File: src/rtl/alu_arbiter.sv
// Two-port valid/ready front end that time-shares one external combinational ALU.
// A single issue register holds the in-flight op; its result is returned to the owning port.
module alu_arbiter #(
  parameter int BIT_SIZE = 32,
  parameter int CNT_W    = 16,
  parameter bit RR_EN    = 1'b1
) (
  input  logic                clk,
  input  logic                rst_n,
  input  logic                req0_valid,
  output logic                req0_ready,
  input  logic [4:0]          req0_op,
  input  logic [BIT_SIZE-1:0] req0_src1,
  input  logic [BIT_SIZE-1:0] req0_src2,
  input  logic                req1_valid,
  output logic                req1_ready,
  input  logic [4:0]          req1_op,
  input  logic [BIT_SIZE-1:0] req1_src1,
  input  logic [BIT_SIZE-1:0] req1_src2,
  output logic                rsp0_valid,
  input  logic                rsp0_ready,
  output logic                rsp1_valid,
  input  logic                rsp1_ready,
  output logic [BIT_SIZE-1:0] rsp_result,
  output logic                rsp_br,
  output logic [4:0]          alu_op,
  output logic [BIT_SIZE-1:0] alu_src1,
  output logic [BIT_SIZE-1:0] alu_src2,
  input  logic [BIT_SIZE-1:0] alu_result,
  input  logic                alu_br,
  output logic [CNT_W-1:0]    grant_cnt0,
  output logic [CNT_W-1:0]    grant_cnt1
);

  logic                s_valid;
  logic                s_owner;
  logic [4:0]          s_op;
  logic [BIT_SIZE-1:0] s_src1;
  logic [BIT_SIZE-1:0] s_src2;
  logic                last_grant;
  logic                rsp_fire;
  logic                free;
  logic                grant;
  logic                accept;

  assign rsp0_valid = s_valid & ~s_owner;
  assign rsp1_valid = s_valid & s_owner;
  assign rsp_fire   = s_owner ? (rsp1_valid & rsp1_ready) : (rsp0_valid & rsp0_ready);
  // The slot is reusable in the same cycle its response is consumed.
  assign free       = rst_n & (~s_valid | rsp_fire);

  always_comb begin
    grant = 1'b0;
    if (req0_valid && req1_valid)
      grant = RR_EN ? ~last_grant : 1'b0;
    else
      grant = req1_valid;
  end

  assign req0_ready = free & ~grant & req0_valid;
  assign req1_ready = free & grant & req1_valid;
  assign accept     = req0_ready | req1_ready;

  always_ff @(posedge clk or negedge rst_n) begin
    if (!rst_n) begin
      s_valid    <= 1'b0;
      s_owner    <= 1'b0;
      s_op       <= '0;
      s_src1     <= '0;
      s_src2     <= '0;
      last_grant <= 1'b1;
    end else if (accept) begin
      s_valid    <= 1'b1;
      s_owner    <= grant;
      s_op       <= grant ? req1_op   : req0_op;
      s_src1     <= grant ? req1_src1 : req0_src1;
      s_src2     <= grant ? req1_src2 : req0_src2;
      last_grant <= grant;
    end else if (rsp_fire) begin
      s_valid    <= 1'b0;
    end
  end

  // Saturating acceptance counters, one per port.
  always_ff @(posedge clk or negedge rst_n) begin
    if (!rst_n) begin
      grant_cnt0 <= '0;
      grant_cnt1 <= '0;
    end else begin
      if (req0_ready && grant_cnt0 != '1)
        grant_cnt0 <= grant_cnt0 + CNT_W'(1);
      if (req1_ready && grant_cnt1 != '1)
        grant_cnt1 <= grant_cnt1 + CNT_W'(1);
    end
  end

  assign alu_op     = s_valid ? s_op   : '0;
  assign alu_src1   = s_valid ? s_src1 : '0;
  assign alu_src2   = s_valid ? s_src2 : '0;
  assign rsp_result = s_valid ? alu_result : '0;
  assign rsp_br     = s_valid & alu_br;

endmodule

File: config.mk
export PLATFORM = ihp-sg13g2
export DESIGN_NAME = alu_arbiter
export DESIGN_NICKNAME = d
export VERILOG_FILES = /design/src/rtl/alu_arbiter.sv
export SDC_FILE = /design/constraint.sdc
export NUM_CORES = 1
export LEC_CHECK = 0
export BUFFER_PORTS_ARGS = -buffer_cell sg13g2_buf_2
export CELL_PAD_IN_SITES_DETAIL_PLACEMENT = 1
export CELL_PAD_IN_SITES_GLOBAL_PLACEMENT = 1
export CORE_MARGIN = 22
export CORE_UTILIZATION = 37
export CTS_CLUSTER_DIAMETER = 150
export DETAILED_ROUTE_END_ITERATION = 6
export HOLD_SLACK_MARGIN = 0.03
export PLACE_DENSITY_LB_ADDON = 0.2
export RECOVER_POWER = 25
export SYNTH_ARGS = -nofsm -noshare
export SYNTH_HDL_FRONTEND = slang
export SYNTH_SLANG_ARGS = --single-unit
File: constraint.sdc
create_clock -name clk -period 2.5 [get_ports clk]
set_input_delay 0.25 -clock clk [delete_from_list [all_inputs] [get_ports clk]]
set_output_delay 0.25 -clock clk [all_outputs]
set_load 0.005 [all_outputs]
==> results of run 1 <==
placed cells by master, fill, tap and decap left out, drive strengths merged:
cell type  count
or4            1
nor4           5
mux2          19
dfrbpq       104
xnor2         18
xor2           2
and2          46
a22oi         63
nand2b         4
a21oi          5
nor3           1
nand2         12
nor2          72
and4           2
nand3         12
and3           5
o21ai         68
buf          400
or2            3
nor2b          1
a21o           4
nand4         10
inv           75
metrics by stage:
step | utilization [%] | instance area (µm²)
2_1_floorplan | - | 9340
3_3_place_gp | 50.4 | 12400
3_5_place_dp | 50.4 | 12400
4_1_cts | 53.7 | 13200
5_1_grt | 53.4 | 13100
6_report | 53.4 | 13100
registers in the layout (all words and copies together), names as in the netlist:
signal,flops
grant_cnt0,16
grant_cnt1,16
last_grant,1
s_op,5
s_owner,1
s_src1,32
s_src2,32
s_valid,1
kinds of logic after synthesis:
kind of cell | share of synthesized area [%]
and+or+nand+nor | 16.3
AOI/OAI and AO/OA | 14.9
buffers and inverters | 7.44
DFF | 54.5
xor gates and xnor gates | 3.11
muxes | 3.69
metal layers:
metal,vias up,global-route usage [%],share of wire [%]
Metal1,2710,-,-
Metal2,2500,23.6,52
Metal3,55,15.7,47
Metal4,2,0.224,1.3
Metal5,-,0,0.020
how the worst min path moves through the flow:
| stage | startpoint | endpoint | slack, ns |
|---|---|---|---|
| finish | req1_src2[5] | s_src2[5] | 0.15 |
| global route | req1_src1[17] | s_src1[17] | 0.13 |
| CTS | req1_src2[5] | s_src2[5] | 0.13 |
| detailed placement | grant_cnt0[10] | grant_cnt0[10] | 0.29 |
| global placement | grant_cnt1[2] | grant_cnt1[2] | 0.28 |
| floorplan | grant_cnt0[10] | grant_cnt0[10] | 0.28 |
power by group through the flow:
stage          registers, mW  logic, mW  clock network [mW]
2_1_floorplan           2.94      0.581                   0
3_3_place_gp            2.97       1.20                   0
3_5_place_dp            2.98       1.24                   0
4_1_cts                 2.96       1.25                1.47
5_1_grt                 2.99       1.36                1.53
6_report                2.96       1.22                1.45
area by class of cell:
| class | count | area, µm² |
|---|---|---|
| Timing Repair Buffer | 383 | 3300 |
| Clock inverter | 8 | 43.5 |
| Inverter | 67 | 365 |
| Fill cell | 1734 | 11400 |
| Multi-Input combinational cell | 353 | 3550 |
| Sequential cell | 104 | 5090 |
| Clock buffer | 17 | 749 |
critical path: cells and delay by family, from the launching register on:
family / cells / cell delay (ns)
flops: 1 / 0.22
compound gates: 1 / 0.18
mux: 1 / 0.21
buf+inv: 5 / 0.79
simple gates: 1 / 0.08
==> results.cfg, run 1 <==
[synth]
avgSynthCellArea_um2 = 16.6
netlist_instances = 564
synthTopCellsByArea = dfrbpq_1, a22oi_1, o21ai_1
synth_common_cells = dfrbpq_1, nor2_1, o21ai_1
ys_ff_latch = 104
yosys.area.top_type = dfrbpq_1
seq_area_frac_synth_pct = 54.5
netlist_area_um2 = 9340
yosys_warnings = 1
synth.most_common_cell = dfrbpq_1
syn-num-nets = 741
synth.distinct_cells = 27
synthFlopType = dfrbpq_1
synth_top_cell_area_share_pct = 54.5

[die]
std_cell_rows = 41
die_width_um = 203
io_pins = 315
fp.dieH_um = 203
initial_core_util_pct = 38.1
dieArea_um2 = 41200
coreArea_um2 = 24500
tapCellCount = 0

[route]
drtPass1Iterations = 4
vias = 5267
routedLengthmetal2_um = 15800
routed_wirelength_um = 30500
drc = 0
metal4_length_um = 391
ant_nets = 0
drtIter0Drc = 175
vias_per_cell = 5.65
route.metal3.wl_um = 14300
wl_per_cell_um = 32.7

[final_layout]
antenna_cells = 0
drive_gt1_share_pct = 32.4
fin_cells = 932
area_growth_pct = 40.3
final_nets = 1103

[status]
violations = max-fanout violations
status = finished with violations

[cts]
cts_setup_buffers = 0
cts_tree = done
clk_latency_ns = 0.29
path_clk_slew_ns = 0.03
cts_hold_buffers = 0
cts_buffers = 17
htree_levels = 4
cts-resized-gates = 0
clock-root-buffer = buf_8
cts_max_path_buffers = 2
clkSinkCount = 104

[critical_path]
crit_chain = mux2_1 -> o21ai_1 -> buf_1 -> nor2_1 -> buf_1 -> buf_1 -> buf_1 -> buf_2
startpoint = s_owner
arrival_ns = 1.78
cp-start-kind = flip-flop
reg2regPathDepth = 9
slowest_delay_ns = 0.22
r2r_setup_slack_ns = 0.74
cp_max_fo = 8
cp-end-kind = primary output
r2r-end = s_src1[14]
critPathKind = flip-flop to primary output
cp.required_ns = 2.25
slowest_stage = dfrbpq_1
cp-endpoint = req0_ready
path_common_cell = buf_1
reg2reg_from = s_owner

[power]
p_int_mw = 4.35
pwr_density_cell_nw_per_um2 = 429
p_sw_mw = 1.27
leakage_nw = 706
power_mw = 5.62
peakVddDrop_uv = 3750
switching_share_pct = 22.7
pwr-share-clk_pct = 25.7
p_seq_share_pct = 52.6
combinationalPowerShare_pct = 21.7

[timing]
worstMarginPinSlew_ns = 0.410
clock_skew_ns = 0.00203
setup_viol = 0
slew_viol_final = 0
drv_fanout = 1
rsz0062_at_grt = no
slew-limit-headroom_pct = 83.7
layout_min_cycle_time_ns = 2.03
hold_viol_final = 0
whs_ns = 0.154
clock.fmax_ghz = 0.494
fin_ws_ns = 0.475
finalCritPeriodShare_pct = 81.0
fin_setup_tns_ns = 0

[placed_design]
dp_hpwl_um = 26300
dp_slack_ns = 0.730
place.gp.congestion = 0.663
io_buffers = 314
dpl.cell_count = 907

[grt]
overflow = 0
grtUsageTotal_pct = 9.67
antenna_found_initial = 0
grt_pass1_vias = 5860
grt_pass1_wl_um = 44500
grt_max_degree = 17

[min_path]
hp-class = primary input to flip-flop
whs_path_depth = 3

[run]
cap_violations = 0
(Power assumes the default switching activity.)
==> run 2, diff against run 1 <==
- CORE_UTILIZATION: 37 -> 35
- clock period: 2.5 -> 2 ns (I/O delays scaled with it)
==> results.cfg, run 2 (synthesis gave the netlist of run 1 again) <==
[timing]
worstMarginPinSlew_ns = 0.424
rsz0062_at_grt = no
slew-limit-headroom_pct = 83.1
hold_viol_final = 0
fin_ws_ns = 0.231
clock.fmax_ghz = 0.565
setup_viol = 0
whs_ns = 0.109
drv_fanout = 1
layout_min_cycle_time_ns = 1.77
finalCritPeriodShare_pct = 88.5
clock_skew_ns = 0.00333
slew_viol_final = 0
fin_setup_tns_ns = 0

[grt]
grt_pass1_vias = 5616
grt_max_degree = 17
antenna_found_initial = 0
overflow = 0
grtUsageTotal_pct = 8.94
grt_pass1_wl_um = 42500

[die]
fp.dieH_um = 207
initial_core_util_pct = 35.2
die_width_um = 207
coreArea_um2 = 26500
tapCellCount = 0
std_cell_rows = 43
dieArea_um2 = 43000
io_pins = 315

[placed_design]
placed_area_um2 = 12400
dp_hpwl_um = 25500
dpl.cell_count = 909
io_buffers = 314
dp_slack_ns = 0.365
place.gp.congestion = 0.639

[cts]
cts_setup_buffers = 0
cts_max_path_buffers = 2
clk_latency_ns = 0.29
htree_levels = 4
cts_buffers = 17
cts-resized-gates = 0
clock-root-buffer = buf_8
cts_tree = done
path_clk_slew_ns = 0.03
cts_hold_buffers = 0
clkSinkCount = 104

[route]
drtIter0Drc = 252
vias_per_cell = 5.55
vias = 5187
drc = 0
routed_wirelength_um = 29800
wl_per_cell_um = 31.9
ant_nets = 0
drtPass1Iterations = 4

[power]
leakage_nw = 828
pwr_density_cell_nw_per_um2 = 536
power_mw = 7.06
peakVddDrop_uv = 11400

[final_layout]
drive_gt1_share_pct = 35.2
antenna_cells = 0
fin_cells = 934
final_nets = 1105
fin_util_pct = 49.6
most-common-layout-cells = buf_2, dfrbpq_1, buf_1, inv_1, nor2_1
biggestRegsByFlops = s_src1: 32 flops, s_src2: 32 flops
fin_area_um2 = 13200
final_common_cell = buf_2
area_growth_pct = 40.8
nFillCells = 1891

[critical_path]
critPathKind = flip-flop to primary output
r2r_setup_slack_ns = 0.39
slowest_stage = dfrbpq_1
arrival_ns = 1.57
startpoint = s_valid
slowest_delay_ns = 0.22
cp-end-kind = primary output
path_common_cell = buf_1
cp_max_fo = 8
cp-start-kind = flip-flop
r2r-end = s_src1[12]
reg2regPathDepth = 8
reg2reg_from = s_owner
cp-endpoint = alu_src1[20]
cp.required_ns = 1.80
crit_chain = inv_1 -> buf_1 -> buf_1 -> buf_1 -> buf_1 -> nor2_1 -> buf_2

[run]
cap_violations = 0

[min_path]
hp-class = primary input to flip-flop

[status]
status = finished with violations
violations = max-fanout violations
## run 2: cell types whose count changed in the layout (fill, tap and decap cells not counted), sizes merged
cell  change
buf       +2
## run 2: report_power, final
part / switching, mW / internal (mW)
clock: 0.611 / 1.21
sequential: 0.171 / 3.54
combinational: 0.821 / 0.705
total: 1.60 / 5.45
## run 2: how the worst min path moves through the flow
stage	startpoint	endpoint	slack, ns	cells past startpoint
2_1_floorplan	grant_cnt0[10]	grant_cnt0[10]	0.28	1
3_3_place_gp	grant_cnt1[10]	grant_cnt1[10]	0.28	1
3_5_place_dp	grant_cnt1[11]	grant_cnt1[11]	0.29	2
4_1_cts	req1_src2[4]	s_src2[4]	0.09	3
5_1_grt	req1_src1[3]	s_src1[3]	0.08	3
6_report	req1_src1[7]	s_src1[7]	0.11	3
## run 2: cell type report
cell class	count	area (µm²)	area share, %
sequential	104	5090	38.7
multi-input combinational	353	3550	27.0
timing repair buffer	385	3350	25.5
clock buffer	17	749	5.69
clock inverter	8	43.5	0.331
inverter	67	365	2.77
## run 2: worst max-delay path: cells and delay by family, from the launching register on
family | cells | cell delay [ns]
buf+inv | 6 | 0.97
flops | 1 | 0.22
simple gates | 1 | 0.08
## run 2: per-layer routing
metal / routed length (µm) / GRT usage [%]
Metal4: 367 / 0
Metal5: 0 / 0
Metal2: 15900 / 22.6
Metal3: 13500 / 14.1
==> run 3, diff against run 2 <==
- CORE_MARGIN: 22 -> 20
==> results.cfg, run 3 (synthesis gave the netlist of run 1 again) <==
[status]
status = finished with violations
violations = max-fanout violations

[die]
coreArea_um2 = 25900
initial_core_util_pct = 36.1
std_cell_rows = 42
dieArea_um2 = 41400
tapCellCount = 0
fp.dieH_um = 203
die_width_um = 203
io_pins = 315

[placed_design]
place.gp.congestion = 0.649
io_buffers = 314
dp_hpwl_um = 25500
dp_slack_ns = 0.212

[critical_path]
cp_num_buf_inv = 6
critPathKind = flip-flop to primary output
slowest_delay_ns = 0.22
slowest_stage = dfrbpq_1
cp_max_fo = 8
cp-start-kind = flip-flop
arrival_ns = 1.55
critPathTopFamily = buffers and inverters
reg2reg_from = s_owner
cp.required_ns = 1.80
cp-end-kind = primary output
path_common_cell = buf_1
startpoint = s_valid
r2r_setup_slack_ns = 0.38
crit_chain = inv_1 -> buf_1 -> buf_1 -> buf_1 -> buf_1 -> nor2_1 -> buf_2

[route]
drtIter0Drc = 199
metal4_length_um = 288
ant_nets = 0
vias_per_cell = 5.52
routed_wirelength_um = 29900
drc = 0
route.metal3.wl_um = 13700
routedLengthmetal2_um = 15900
vias = 5168
wl_per_cell_um = 31.9
drtPass1Iterations = 4

[final_layout]
final_nets = 1107
most-common-layout-cells = buf_2, dfrbpq_1, buf_1, inv_1, nor2_1
biggestRegsByFlops = s_src1: 32 flops, s_src2: 32 flops
nFillCells = 1842
final_common_cell = buf_2
antenna_cells = 0
drive_gt1_share_pct = 33.8
area_growth_pct = 40.9

[timing]
drv_fanout = 1
setup_viol = 0
slew_viol_final = 0
worstMarginPinSlew_ns = 0.364
clock_skew_ns = 0.00287
fin_ws_ns = 0.253
slew-limit-headroom_pct = 85.5
layout_min_cycle_time_ns = 1.75
rsz0062_at_grt = no
clock.fmax_ghz = 0.572
fin_setup_tns_ns = 0
finalCritPeriodShare_pct = 87.4
hold_viol_final = 0

[power]
peakVddDrop_uv = 10100
leakage_nw = 791
pwr_density_cell_nw_per_um2 = 535
combinationalPowerShare_pct = 21.5
p_sw_mw = 1.59
pwr-share-clk_pct = 25.9
p_seq_share_pct = 52.6
p_int_mw = 5.45
switching_share_pct = 22.6

[min_path]
hp-class = primary input to flip-flop
min-delay-start = req1_src2[0]

[grt]
grtUsageTotal_pct = 9.47
grt_max_degree = 17
antenna_found_initial = 0
grt_pass1_wl_um = 43700
grt_pass1_vias = 5646
overflow = 0

[cts]
clkSinkCount = 104
clock-root-buffer = buf_8
path_clk_slew_ns = 0.03
htree_levels = 4
cts_buffers = 17
cts_max_path_buffers = 2
cts_tree = done
clk_latency_ns = 0.30

[run]
cap_violations = 0
## run 3: worst paths after layout
kind	end	cells past startpoint
setup / recovery	alu_src1[15]	7
hold / removal	s_src2[0]	3
setup reg to reg	s_op[0]	9
hold reg to reg	grant_cnt1[10]	1
max in group asynchronous	s_src1[8]	5
min in group asynchronous	s_src2[24]	1
## run 3: power by group through the flow
| stage | logic [mW] | registers, mW | clock network [mW] |
|---|---|---|---|
| after floorplan | 0.726 | 3.68 | 0 |
| after global placement | 1.50 | 3.71 | 0 |
| after detailed placement | 1.54 | 3.73 | 0 |
| after CTS | 1.55 | 3.71 | 1.86 |
| after global routing | 1.70 | 3.74 | 1.93 |
| final | 1.52 | 3.70 | 1.82 |
## run 3: area by class of cell
type                    count  area (µm²)  area share (%)
clock buffers              17         749            5.69
flip-flops and latches    104        5090            38.7
multi-input cells         353        3550            27.0
clock inverters             8        43.5           0.331
repair buffers            387        3350            25.5
inverters                  67         365            2.77
## run 3: metrics by stage
step	std cells	power, mW	instance area [µm²]	utilization (%)	hold WS, ns
4_1_cts	933	7.12	13200	50.9	0.0706
2_1_floorplan	564	4.41	9340	-	0.277
3_5_place_dp	908	5.27	12400	47.8	0.289
6_report	936	7.04	13200	50.8	0.0924
3_3_place_gp	908	5.22	12400	47.8	0.281
5_1_grt	936	7.38	13200	50.8	0.0712
## run 3: worst register-to-register path, stage delays in order, from the launching register on
cell and delay (ns):
dfrbpq_1 0.24, mux2_1 0.23, o21ai_1 0.22, buf_1 0.14, nor2_1 0.04, buf_4 0.11, buf_1 0.15, buf_1 0.16
a22oi_1 0.15, o21ai_1 0.07
## run 3: layer usage
| metal | share of wire, % | GRT usage, % |
|---|---|---|
| Metal5 | 0 | 0 |
| Metal2 | 53 | 23.7 |
| Metal4 | 0.96 | 0 |
| Metal3 | 46 | 15.1 |
## run 3: timing repair
item / in CTS / in global routing
gates resized for setup: 0 / 0
endpoints found under the setup margin: 0 / 1
setup buffers: 0 / 3
hold buffers: 0 / 0
